===== config.mk =====
export PLATFORM = asap7
export DESIGN_NAME = fnv_stream_sequencer_flat
export DESIGN_NICKNAME = d
export VERILOG_FILES = /design/src/rtl/fnv_stream_sequencer_pkg.sv /design/src/rtl/fnv_stream_sequencer_if.sv /design/src/rtl/fnv_stream_sequencer_serializer.sv /design/src/rtl/fnv_stream_sequencer.sv /design/src/flat_wrapper.sv
export SDC_FILE = /design/constraint.sdc
export NUM_CORES = 1
export LEC_CHECK = 0
export BUFFER_PORTS_ARGS = -buffer_cell BUFx4_ASAP7_75t_R
export CORE_MARGIN = 0.5
export CORE_UTILIZATION = 39
export CORNER = BC
export CTS_CLUSTER_DIAMETER = 40
export DETAILED_ROUTE_END_ITERATION = 16
export PLACE_DENSITY = 0.72
export SETUP_SLACK_MARGIN = 2.0
export SLEW_MARGIN = 0
export SYNTH_ARGS = -nofsm -noshare
export SYNTH_HDL_FRONTEND = slang
export SYNTH_SLANG_ARGS = --single-unit
export TNS_END_PERCENT = 50

===== constraint.sdc =====
# times in ps, capacitances in fF
create_clock -name clk -period 220 [get_ports clk]
set_clock_uncertainty 10 [all_clocks]
set_input_delay 0 -clock clk [delete_from_list [all_inputs] [get_ports clk]]
set_output_delay 0 -clock clk [all_outputs]
set_load 1 [all_outputs]

===== src/rtl/fnv_stream_sequencer_pkg.sv =====
// Shared FNV-1a constants and the sequencer state type.
// The hasher core and the sequencer both import this package.
package fnv_pkg;

  localparam int          DigestWidth    = 32;
  localparam logic [31:0] FnvOffsetBasis = 32'h811C9DC5;
  localparam logic [31:0] FnvPrime       = 32'h01000193;

  typedef enum logic [1:0] {
    CLEAR,
    ABSORB,
    CAPTURE,
    EMIT
  } seq_state_t;

endpackage


===== src/rtl/fnv_stream_sequencer_if.sv =====
// Bundles the byte-in, hasher-side and digest-out handshakes of the sequencer.
// "slave" is the sequencer's view; "master" is the surrounding logic's view.
interface fnv_stream_sequencer_if #(
  parameter int LenWidth = 16
);
  import fnv_pkg::*;

  logic                   in_valid;
  logic [7:0]             in_data;
  logic                   in_last;
  logic                   in_flush;
  logic                   in_ready;
  logic                   hash_clear;
  logic                   hash_enable;
  logic [7:0]             hash_byte;
  logic [DigestWidth-1:0] hash_value;
  logic                   out_valid;
  logic [7:0]             out_data;
  logic                   out_last;
  logic                   out_ready;
  logic [LenWidth-1:0]    msg_len;

  modport slave (
    input  in_valid, in_data, in_last, in_flush, hash_value, out_ready,
    output in_ready, hash_clear, hash_enable, hash_byte,
           out_valid, out_data, out_last, msg_len
  );

  modport master (
    output in_valid, in_data, in_last, in_flush, hash_value, out_ready,
    input  in_ready, hash_clear, hash_enable, hash_byte,
           out_valid, out_data, out_last, msg_len
  );

endinterface


===== src/rtl/fnv_stream_sequencer_serializer.sv =====
// Snapshots the digest and returns it one byte per handshake, MSB byte first.
// The output handshake is held stable until the downstream accepts.
module fnv_digest_serializer
  import fnv_pkg::*;
(
  input  logic                   clk,
  input  logic                   rst_n,
  input  logic                   load,
  input  logic [DigestWidth-1:0] snapshot,
  input  logic                   out_ready,
  output logic                   out_valid,
  output logic [7:0]             out_data,
  output logic                   out_last,
  output logic                   done
);

  logic [DigestWidth-1:0] snap_q, snap_d;
  logic [1:0]             idx_q, idx_d;
  logic                   valid_q, valid_d;
  logic [1:0]             byte_sel;

  always_comb begin
    snap_d  = snap_q;
    idx_d   = idx_q;
    valid_d = valid_q;
    if (load) begin
      snap_d  = snapshot;
      idx_d   = 2'd0;
      valid_d = 1'b1;
    end else if (valid_q && out_ready) begin
      idx_d = idx_q + 2'd1;
      if (idx_q == 2'd3) begin
        valid_d = 1'b0;
      end
    end
  end

  always_ff @(posedge clk or negedge rst_n) begin
    if (!rst_n) begin
      snap_q  <= '0;
      idx_q   <= 2'd0;
      valid_q <= 1'b0;
    end else begin
      snap_q  <= snap_d;
      idx_q   <= idx_d;
      valid_q <= valid_d;
    end
  end

  // Byte 0 of the digest is bits 31:24.
  assign byte_sel  = 2'd3 - idx_q;
  assign out_data  = snap_q[{byte_sel, 3'b000} +: 8];
  assign out_valid = valid_q;
  assign out_last  = valid_q && (idx_q == 2'd3);
  assign done      = valid_q && out_ready && (idx_q == 2'd3);

endmodule


===== src/rtl/fnv_stream_sequencer.sv =====
// Control stage in front of the FNV-1a hasher: clears it, feeds the framed
// byte stream into it, then hands the final digest to the serializer.
module fnv_stream_sequencer
  import fnv_pkg::*;
#(
  parameter int DigestBytes = 4,
  parameter int LenWidth    = 16
) (
  input logic                   clk,
  input logic                   rst_n,
  fnv_stream_sequencer_if.slave bus
);

  if (DigestBytes != 4) begin : g_bad_digest_bytes
    $error("fnv_stream_sequencer: DigestBytes must be 4");
  end

  seq_state_t          state_q, state_d;
  logic [LenWidth-1:0] len_q, len_d;
  logic                load;
  logic                done;
  logic                in_ready;
  logic                hash_clear;
  logic                hash_enable;
  logic [7:0]          hash_byte;

  // in_ready depends only on state; hash_enable/hash_byte pass through in ABSORB.
  always_comb begin
    state_d     = state_q;
    len_d       = len_q;
    load        = 1'b0;
    in_ready    = 1'b0;
    hash_clear  = 1'b0;
    hash_enable = 1'b0;
    hash_byte   = 8'd0;
    unique case (state_q)
      CLEAR: begin
        hash_clear = 1'b1;
        len_d      = '0;
        state_d    = ABSORB;
      end
      ABSORB: begin
        in_ready    = 1'b1;
        hash_enable = bus.in_valid;
        hash_byte   = bus.in_data;
        if (bus.in_valid && (len_q != {LenWidth{1'b1}})) begin
          len_d = len_q + 1'b1;
        end
        if ((bus.in_valid && bus.in_last) || bus.in_flush) begin
          state_d = CAPTURE;
        end
      end
      CAPTURE: begin
        load    = 1'b1;
        state_d = EMIT;
      end
      EMIT: begin
        if (done) begin
          state_d = CLEAR;
        end
      end
      default: state_d = CLEAR;
    endcase
  end

  always_ff @(posedge clk or negedge rst_n) begin
    if (!rst_n) begin
      state_q <= CLEAR;
      len_q   <= '0;
    end else begin
      state_q <= state_d;
      len_q   <= len_d;
    end
  end

  fnv_digest_serializer u_serializer (
    .clk       (clk),
    .rst_n     (rst_n),
    .load      (load),
    .snapshot  (bus.hash_value),
    .out_ready (bus.out_ready),
    .out_valid (bus.out_valid),
    .out_data  (bus.out_data),
    .out_last  (bus.out_last),
    .done      (done)
  );

  assign bus.in_ready    = in_ready;
  assign bus.hash_clear  = hash_clear;
  assign bus.hash_enable = hash_enable;
  assign bus.hash_byte   = hash_byte;
  assign bus.msg_len     = len_q;

endmodule

===== src/flat_wrapper.sv =====
// flat-port wrapper written by rule: the top's interface ports become plain ports
module fnv_stream_sequencer_flat import fnv_pkg::*;
#(
  parameter int DigestBytes = 4,
  parameter int LenWidth    = 16
)
  (clk, rst_n, bus_in_valid, bus_in_data, bus_in_last, bus_in_flush, bus_hash_value, bus_out_ready, bus_in_ready, bus_hash_clear, bus_hash_enable, bus_hash_byte, bus_out_valid, bus_out_data, bus_out_last, bus_msg_len);
  fnv_stream_sequencer_if #(.LenWidth(LenWidth)) bus_i ();
  input logic clk;
  input logic rst_n;
  input wire logic [$bits(bus_i.in_valid)-1:0] bus_in_valid;
  input wire logic [$bits(bus_i.in_data)-1:0] bus_in_data;
  input wire logic [$bits(bus_i.in_last)-1:0] bus_in_last;
  input wire logic [$bits(bus_i.in_flush)-1:0] bus_in_flush;
  input wire logic [$bits(bus_i.hash_value)-1:0] bus_hash_value;
  input wire logic [$bits(bus_i.out_ready)-1:0] bus_out_ready;
  output wire logic [$bits(bus_i.in_ready)-1:0] bus_in_ready;
  output wire logic [$bits(bus_i.hash_clear)-1:0] bus_hash_clear;
  output wire logic [$bits(bus_i.hash_enable)-1:0] bus_hash_enable;
  output wire logic [$bits(bus_i.hash_byte)-1:0] bus_hash_byte;
  output wire logic [$bits(bus_i.out_valid)-1:0] bus_out_valid;
  output wire logic [$bits(bus_i.out_data)-1:0] bus_out_data;
  output wire logic [$bits(bus_i.out_last)-1:0] bus_out_last;
  output wire logic [$bits(bus_i.msg_len)-1:0] bus_msg_len;
  assign bus_i.in_valid = bus_in_valid;
  assign bus_i.in_data = bus_in_data;
  assign bus_i.in_last = bus_in_last;
  assign bus_i.in_flush = bus_in_flush;
  assign bus_i.hash_value = bus_hash_value;
  assign bus_i.out_ready = bus_out_ready;
  assign bus_in_ready = bus_i.in_ready;
  assign bus_hash_clear = bus_i.hash_clear;
  assign bus_hash_enable = bus_i.hash_enable;
  assign bus_hash_byte = bus_i.hash_byte;
  assign bus_out_valid = bus_i.out_valid;
  assign bus_out_data = bus_i.out_data;
  assign bus_out_last = bus_i.out_last;
  assign bus_msg_len = bus_i.msg_len;
  fnv_stream_sequencer #(.DigestBytes(DigestBytes), .LenWidth(LenWidth)) u_core (.clk(clk), .rst_n(rst_n), .bus(bus_i));
endmodule

==> results.yml, run 1 <==
setup_path:
  reg2reg_from: "u_core.bus.msg_len[4]"
  critPathBufInv: 0
  cp.required_ps: 244
  worst-setup-path-type: "flop to flop"
  cp_max_fo: 17
  r2r_slack_ps: 5
  cp.arrival_ps: 238
  cpPeakStageDelay_ps: 50
  end_kind: "flop"
  slowest_stage: "OR5x2"
  cp_top_family: "simple AND/OR/NAND/NOR gates"
  path_cells: "OR5x2 > NOR2x2 > AO21x2 > XNOR2x2 > AO22x1"
  cp.depth: 5
  cp-start-kind: "flop"
  r2r_cells: 5
  rr_endpoint: "u_core.bus.msg_len[0]"
final_layout:
  postLayoutCellArea_um2: 66.03
  drive_above_1_share: 0.4513
  area_growth_pct: 53.63
  fin_cells: 661
  num_antenna_cells: 0
  fill_cells: 511
  nNetsFinal: 630
detailed_routing:
  post-route-drc-count: 0
  drtAntennaViolNets: 0
  wire_per_inst_um: 1.561
  drt_iter0_drc: 88
  totalWireLength_um: 1032
  via_per_inst: 5.985
  dr.pass1.iters: 4
  vias: 3956
cts:
  cts_tree: "done"
  numCtsBuffers: 5
  clk_latency_ps: 45
  cts.reportedPaths.clkPinSlew_ps: 38
  cts_buffer_depth: 2
  root_buffer: "BUFx2"
  clock-sinks: 53
  htree_levels: 2
synth:
  synth_top_area_share: 0.4674
  yosys_warnings: 1
  yosysTopAreaCell: "DFFASRHQNx1"
  synthTopCellsByArea: "DFFASRHQNx1 (47%), AO21x1 (12%), AND3x1 (6.1%)"
  avgSynthCellArea_um2: 0.1352
  ys_seq_area_frac: 0.4674
  ys_ff_latch: 53
  synth_flop_cell: "DFFASRHQNx1"
  synth_cell_types: 31
  synthArstFlopShare: 1.000
  syn_area_um2: 42.98
  netlist_instances: 318
global_routing:
  grt_use_total: 0.09497
  grt_pass1_wl_um: 1676
  grt_pass1_vias: 3815
  grt_max_degree: 54
  gr-total-overflow: 0
power:
  vdd_ir_drop_max_mv: 8.278
  power_density_mw_per_mm2: 29060
  p_leak_nw: 35.39
min_path:
  min_path_cells: 5
  hp-class: "input pin to flop"
  hp-start: "bus_hash_value[6]"
  hold-path-endpoint: "u_core.u_serializer.snap_q[6]"
die:
  ios: 83
  die_h_um: 11.50
  initial_core_util: 0.4020
  dieArea_um2: 132.2
  fp-row-count: 38
  core-area_um2: 106.9
  die_x_um: 11.50
timing:
  fin_tns_setup_ps: 0
  period_minus_slack_ps: 214.7
  slew-limit-headroom: 0.4484
  fin_crit_sh: 0.9758
  fin_ws_ps: 5.317
  final_hold_viol_count: 0
  rsz0062_at_grt: "true"
  tightest_slew_ps: 176.5
  timing.fmax_mhz: 4658
  whs_ps: 2.357
  drv_slew: 0
  setup_viol: 0
place:
  place_hpwl_um: 680.4
  place_ws_ps: 11.92
  gp_congestion: 0.5346
  placed_cells: 529
  port_buffers: 82
  place_area_um2: 55.93
run_status:
  run_status: "completed"
run:
  maxCapViolCount: 0
## what timing repair did
item / in CTS / in global routing
setup endpoints to repair: 8 / 9
pin swaps: 0 / 0
resized for setup: 1 / 3
hold buffers: 108 / 15
hold endpoints to repair: 91 / 17
cloned: 0 / 0
setup buffers: 1 / 0
## worst reg2reg max path: stages (launching register included)
cell and delay, ps:
DFFASRHQNx1 49, OR5x2 50, NOR2x2 15, AO21x2 36, XNOR2x2 29, AO22x1 16
## layout make-up
cell class / count / area (um2) / area share
Multi-Input combinational cell: 204 / 19.33 / 0.2928
Clock buffer: 6 / 0.5978 / 0.009053
Tie cell: 53 / 2.318 / 0.03511
Sequential cell: 53 / 20.09 / 0.3043
Clock inverter: 2 / 0.3937 / 0.005962
Tap cell: 76 / 2.216 / 0.03356
Inverter: 41 / 1.793 / 0.02716
Timing Repair Buffer: 226 / 19.29 / 0.2921
## stage by stage
stage | util | power, mW
final | 0.6175 | 1.919
after global routing | 0.6175 | 1.982
after detailed placement | 0.5230 | 1.574
after floorplan | - | 1.320
after CTS | 0.6069 | 1.897
after global placement | 0.5230 | 1.564
## how the worst max path moves through the flow
stage                     slack (ps)               endpoint                    startpoint
after detailed placement          12  u_core.bus.msg_len[9]         u_core.bus.msg_len[4]
final                              5  u_core.bus.msg_len[0]         u_core.bus.msg_len[4]
after floorplan                   10  u_core.bus.msg_len[9]         u_core.bus.msg_len[1]
after global routing               2         bus_hash_clear             u_core.state_q[0]
after CTS                          3        bus_out_data[0]  u_core.u_serializer.idx_q[0]
after global placement            15  u_core.bus.msg_len[9]         u_core.bus.msg_len[4]
## state kept, by name, summed over array words and instances (netlist names)
signal and count:
u_core.u_serializer.snap_q 32, u_core.u_serializer.out_valid 1, u_core.bus.msg_len 16, u_core.u_serializer.idx_q 2
u_core.state_q 2
## kinds of logic after synthesis
family | after synthesis | share of synthesized area
xor+xnor | 1 | 0.003731
other cells | 1 | 0.001018
simple gates | 107 | 0.2269
compound gates | 96 | 0.2191
buf+inv | 60 | 0.08175
flops | 53 | 0.4674
## routing by layer
| layer | share of wire | up-vias | global-route usage | wire length [um] |
|---|---|---|---|---|
| M1 | - | 1556 | - | - |
| M2 | 0.34 | 2092 | 0.2025 | 351 |
| M3 | 0.53 | 244 | 0.2072 | 548 |
| M4 | 0.084 | 64 | 0.02335 | 87 |
| M5 | 0.043 | 0 | 0.03031 | 44 |
| M6 | 0 | 0 | 0 | 0 |
| M7 | 0 | - | 0 | 0 |
## synth_stat cells, types with 5 or more instances
| library cell | instances |
|---|---|
| AO21x1 | 61 |
| DFFASRHQNx1 | 53 |
| INVx1 | 41 |
| AND3x1 | 30 |
| NOR2x1 | 26 |
| BUFx2 | 16 |
| NAND2x1 | 16 |
| OR3x1 | 11 |
| OA211x2 | 8 |
| AO22x1 | 7 |
| OA21x2 | 7 |
| OR4x1 | 7 |
| OR2x2 | 6 |
| OAI21x1 | 5 |
## where the power goes
group,internal [mW],switching [mW],leakage (nW)
registers,0.510,0.0930,5.88
logic,0.627,0.491,28.9
clock network,0.0705,0.127,0.589
total,1.21,0.711,35.4
## placed cells by master (no fill, tap or decap), types with 4 or more instances in the layout
master / synthesis / final
BUFx2: 16 / 128
NAND2x1: 16 / 16
OA21x2: 7 / 7
AO22x1: 7 / 7
AND3x1: 30 / 30
BUFx3: 0 / 19
AO21x1: 61 / 61
OR2x2: 6 / 6
DFFASRHQNx1: 53 / 53
INVx1: 41 / 41
OA211x2: 8 / 8
AOI21x1: 4 / 4
NOR2x1: 26 / 26
BUFx4: 0 / 82
OR3x1: 11 / 11
TIEHIx1: 1 / 53
OR4x1: 7 / 7
OAI21x1: 5 / 5
No activity file was read; power rests on OpenSTA's default activity.
==> inputs of run 2 (changes only) <==
==> constraint.sdc (replaced) <==
# times in ps, capacitances in fF
create_clock -name clk -period 200 [get_ports clk]
set_clock_uncertainty 10 [all_clocks]
set_input_delay 0 -clock clk [delete_from_list [all_inputs] [get_ports clk]]
set_output_delay 0 -clock clk [all_outputs]
set_load 1 [all_outputs]
==> run 2 against run 1 <==
Effect of this change:
- the run now ends with setup timing unresolved
- sequential power grew 8.6%
- power grew 10%
- sequential share of layout area shrank 0.98 points
- sequential cell count is the same
- cell area grew 3.3%
- final cell count grew 3.2%
- largest power group unchanged
- highest routed layer unchanged
==> results.yml, run 2 (synthesized netlist as in run 1, its figures left out) <==
global_routing:
  grt_use_total: 0.1003
  grt_pass1_wl_um: 1763
  gr-total-overflow: 0
  grt_max_degree: 54
  grt_pass1_vias: 4025
final_layout:
  final_cell_mix: "BUFx2 (131), BUFx4 (74), AO21x1 (62)"
  drive_above_1_share: 0.4736
  fin_cells: 682
  postLayoutCellArea_um2: 68.22
  final_common_cell: "BUFx2"
  top_register: "u_core.u_serializer.snap_q"
  nNetsFinal: 651
  num_antenna_cells: 0
  fill_cells: 508
  area_growth_pct: 58.72
  largest_reg_flops: 32
place:
  place_hpwl_um: 692.5
  place_ws_ps: -7.428
  port_buffers: 82
  placed_cells: 537
  place_area_um2: 56.69
  gp_congestion: 0.5347
detailed_routing:
  drtAntennaViolNets: 0
  vias: 4102
  drt_iter0_drc: 70
  totalWireLength_um: 1080
  dr.pass1.iters: 4
  post-route-drc-count: 0
  via_per_inst: 6.015
  wire_per_inst_um: 1.584
setup_path:
  r2r_cells: 5
  end_kind: "flop"
  reg2reg_from: "u_core.bus.msg_len[4]"
  cp.required_ps: 223
  cp_max_fo: 5
  rr_endpoint: "u_core.bus.msg_len[15]"
  cp.arrival_ps: 229
  worst-setup-path-type: "flop to flop"
  r2r_slack_ps: -5
  cp-start-kind: "flop"
min_path:
  hold-path-endpoint: "u_core.u_serializer.snap_q[17]"
  hp-class: "input pin to flop"
  min_path_cells: 6
  hp-start: "bus_hash_value[17]"
die:
  core-area_um2: 106.9
  ios: 83
  die_h_um: 11.50
  dieArea_um2: 132.2
  fp-row-count: 38
  die_x_um: 11.50
  initial_core_util: 0.4020
cts:
  numCtsBuffers: 5
  clock-sinks: 53
  cts_buffer_depth: 2
  cts.reportedPaths.clkPinSlew_ps: 38
  root_buffer: "BUFx2"
  cts_tree: "done"
  htree_levels: 2
  clk_latency_ps: 45
power:
  pwr-share-seq: 0.310
  intPower_mw: 1.315
  vdd_ir_drop_max_mv: 9.619
  clockPowerShare: 0.086
  switching_power_mw: 0.8006
  finalPower_mw: 2.116
  pwr-share-comb: 0.604
  p_leak_nw: 38.24
  power_density_mw_per_mm2: 31010
  swShare: 0.3784
timing:
  fin_crit_sh: 1.027
  slew-limit-headroom: 0.4266
  tightest_slew_ps: 183.5
  setup_viol: 5
  final_hold_viol_count: 0
  timing.fmax_mhz: 4870
  rsz0062_at_grt: "true"
  period_minus_slack_ps: 205.4
  fin_ws_ps: -5.353
  drv_slew: 0
run_status:
  run_status: "finished with violations"
  violations: "setup timing"
run:
  maxCapViolCount: 0
[run 2: cell types whose count changed in the layout (fill, tap and decap cells not counted), sizes merged]
cell	before	now
CKINVDC	1	0
INV	42	43
BUF	232	252
AO21	63	64
[run 2: timing repair]
| action | CTS | global route |
|---|---|---|
| gates resized for setup | 17 | 3 |
| endpoints found under the setup margin | 19 | 58 |
| pin swaps | 11 | 11 |
| setup buffers | 3 | 5 |
| hold buffers | 111 | 14 |
| gates cloned | 3 | 1 |
| endpoints found under the hold margin | 91 | 8 |
[run 2: worst max-delay path, cell delays in order, from the launching register on]
cell         delay (ps)
DFFASRHQNx1          48
OR5x2                49
OR2x2                20
OR4x1                31
OR4x1                29
OAI21x1               7
[run 2: power by group through the flow]
stage | Combinational, mW | Sequential (mW) | Clock, mW
global placement | 1.08 | 0.666 | 0
finish | 1.28 | 0.655 | 0.182
global route | 1.33 | 0.664 | 0.192
detailed placement | 1.08 | 0.669 | 0
floorplan | 0.788 | 0.664 | 0
CTS | 1.23 | 0.661 | 0.183
[run 2: layout make-up]
type | instances | area, um2 | share of cell area
clock buffer | 6 | 0.4374 | 0.006412
inverter | 41 | 1.793 | 0.02629
timing repair buffer | 246 | 21.53 | 0.3157
clock inverter | 2 | 0.1750 | 0.002565
tap | 76 | 2.216 | 0.03249
tie | 53 | 2.318 | 0.03398
sequential | 53 | 20.09 | 0.2945
multi-input combinational | 205 | 19.65 | 0.2881
[run 2: metal layers]
metal	track usage	routed length, um	vias up
M1	-	-	1600
M2	0.2129	366	2183
M3	0.2212	575	258
M4	0.02185	94	61
M5	0.03217	43	0
M6	0	0	0
M7	0	0	-
[run 2: worst max path at each step]
stage / from / endpoint
final: u_core.bus.msg_len[4] / u_core.bus.msg_len[15]
after global placement: u_core.bus.msg_len[3] / u_core.bus.msg_len[15]
after floorplan: u_core.bus.msg_len[0] / u_core.bus.msg_len[9]
after CTS: u_core.bus.msg_len[3] / u_core.bus.msg_len[15]
after global routing: u_core.bus.msg_len[2] / u_core.bus.msg_len[15]
after detailed placement: u_core.bus.msg_len[4] / u_core.bus.msg_len[15]
[run 2: metrics by stage]
stage	utilization	hold slack [ps]	TNS [ps]
floorplan	-	-26.90	-28.32
global placement	0.5301	9.507	-3.553
detailed placement	0.5301	9.247	-9.730
CTS	0.6220	-17.52	-11.17
global route	0.6380	3.681	-56.80
finish	0.6380	5.810	-6.906
==> inputs of run 3 (changes only) <==
--- a/config.mk
+++ b/config.mk
@@ -7,11 +7,11 @@
 export LEC_CHECK = 0
 export BUFFER_PORTS_ARGS = -buffer_cell BUFx4_ASAP7_75t_R
 export CORE_MARGIN = 0.5
-export CORE_UTILIZATION = 39
+export CORE_UTILIZATION = 54
 export CORNER = BC
 export CTS_CLUSTER_DIAMETER = 40
 export DETAILED_ROUTE_END_ITERATION = 16
-export PLACE_DENSITY = 0.72
+export PLACE_DENSITY = 0.9
 export SETUP_SLACK_MARGIN = 2.0
 export SLEW_MARGIN = 0
 export SYNTH_ARGS = -nofsm -noshare
==> run 3 against run 2 <==
Effect of this change:
- the run ends with hold timing, setup timing unresolved
- power grew 8.3%
- final cell count shrank 0.59%
- die area shrank 26%
- sequential power grew 5.6%
- wire length grew 48%
- maximum frequency shrank 5.6%
- core utilization grew 26 points
- first-iteration DRC count grew 27%
- combinational power grew 10%
- sequential cell count is the same
==> results.yml, run 3 (synthesized netlist as in run 1, its figures left out) <==
run_status:
  run_status: "finished with violations"
  violations: "hold timing, setup timing"
place:
  place_area_um2: 56.69
  place_hpwl_um: 698.3
  port_buffers: 82
  gp_congestion: 0.5644
  placed_cells: 529
global_routing:
  grt_use_total: 0.1672
  gr-total-overflow: 0
  grt_max_degree: 54
  grt_pass1_vias: 4288
  grt_pass1_wl_um: 2054
timing:
  fin_ws_ps: -17.45
  setup_viol: 19
  rsz0062_at_grt: "true"
  fin_crit_sh: 1.087
  timing.fmax_mhz: 4599
  period_minus_slack_ps: 217.5
  final_hold_viol_count: 2
  drv_slew: 0
  slew-limit-headroom: 0.4098
  tightest_slew_ps: 188.9
  whs_ps: -9.202
setup_path:
  end_kind: "primary output"
  cp_top_family: "flip-flops"
  cp-start-kind: "flop"
  path_cells: "INVx1 > OA211x2 > AO21x1 > BUFx4f"
  slowest_stage: "DFFASRHQNx1"
  cp_max_fo: 8
  worst-setup-path-type: "flop to primary output"
  cpPeakStageDelay_ps: 59
  cp.required_ps: 190
  r2r_slack_ps: -8
  critPathBufInv: 2
  cp.arrival_ps: 207
detailed_routing:
  drt_iter0_drc: 89
  dr.pass1.iters: 6
  totalWireLength_um: 1599
  drtAntennaViolNets: 0
  via_per_inst: 7.133
  vias: 4836
  post-route-drc-count: 0
  wire_per_inst_um: 2.358
cts:
  root_buffer: "BUFx2"
  htree_levels: 2
  numCtsBuffers: 5
  cts.reportedPaths.clkPinSlew_ps: 45
  clock-sinks: 53
  cts_buffer_depth: 2
  clk_latency_ps: 48
  cts_tree: "done"
die:
  die_h_um: 9.921
  initial_core_util: 0.5617
  dieArea_um2: 98.43
  ios: 83
  fp-row-count: 32
  die_x_um: 9.921
  core-area_um2: 76.52
final_layout:
  final_cell_mix: "BUFx2 (130), BUFx4 (75), AO21x1 (61)"
  nNetsFinal: 659
  drive_above_1_share: 0.5000
  largest_reg_flops: 32
  top_register: "u_core.u_serializer.snap_q"
  area_growth_pct: 60.28
  final_common_cell: "BUFx2"
  fill_cells: 227
  fin_cells: 678
  utilization: 0.9003
  num_antenna_cells: 0
  postLayoutCellArea_um2: 68.89
power:
  vdd_ir_drop_max_mv: 10.44
  power_density_mw_per_mm2: 33260
  finalPower_mw: 2.291
  p_leak_nw: 39.59
run:
  maxCapViolCount: 0
min_path:
  hp-class: "input pin to asynchronous set/reset pin"
-- run 3: where the power goes --
group	internal, mW	switching [mW]	leakage [nW]
Clock	0.0462	0.147	0.413
Sequential	0.561	0.131	5.88
Combinational	0.752	0.654	33.3
-- run 3: cell type report --
| cell class | instances | area, um2 | share of cell area |
|---|---|---|---|
| timing repair buffer | 254 | 22.10 | 0.3208 |
| sequential | 53 | 20.09 | 0.2916 |
| multi-input combinational | 205 | 20.06 | 0.2912 |
| tie | 53 | 2.318 | 0.03365 |
| tap | 64 | 1.866 | 0.02709 |
| inverter | 41 | 1.823 | 0.02646 |
| clock buffer | 5 | 0.3645 | 0.005291 |
| clock inverter | 3 | 0.2624 | 0.003810 |
-- run 3: metrics by stage --
stage | setup TNS (ps) | setup WS (ps)
3_5_place_dp | -38.75 | -12.99
4_1_cts | -61.87 | -8.742
5_1_grt | -212.4 | -19.36
6_report | -158.6 | -17.45
2_1_floorplan | -28.32 | -9.719
3_3_place_gp | -11.44 | -8.525
-- run 3: worst reg2reg max path, stage by stage (launching register included) --
cell and delay, ps:
DFFASRHQNx1 51, BUFx3 21, OR4x1 35, OR5x1 36, AO21x1 17, AND3x1 14, AOI21x1 10
-- run 3: worst paths after layout --
check                                                   start                              to  cells past startpoint
worst max-delay path             u_core.u_serializer.idx_q[1]                 bus_out_data[6]                      4
worst min-delay path                                    rst_n  u_core.u_serializer.snap_q[22]                      3
worst max register to register          u_core.bus.msg_len[1]          u_core.bus.msg_len[11]                      6
worst min register to register  u_core.u_serializer.snap_q[4]   u_core.u_serializer.snap_q[4]                      2
max in group asynchronous                               rst_n          u_core.bus.msg_len[15]                      3
min in group clk                           bus_hash_value[24]  u_core.u_serializer.snap_q[24]                      6
-- run 3: timing repair --
| item | in CTS | in global routing |
|---|---|---|
| endpoints found under the hold margin | 91 | 9 |
| resized for setup | 15 | 15 |
| gates cloned | 3 | 1 |
| hold buffers | 110 | 15 |
| setup buffers | 2 | 10 |
| pin swaps | 11 | 26 |
| endpoints found under the setup margin | 25 | 38 |
-- run 3: routing by layer --
metal / wire length [um] / global-route usage / vias to the layer above
M4: 248 / 0.02567 / 101
M3: 864 / 0.3908 / 685
M5: 90 / 0.05984 / 2
M2: 396 / 0.3303 / 2432
M7: 0 / 0 / -
M6: 0 / 0 / 0
M1: - / - / 1616
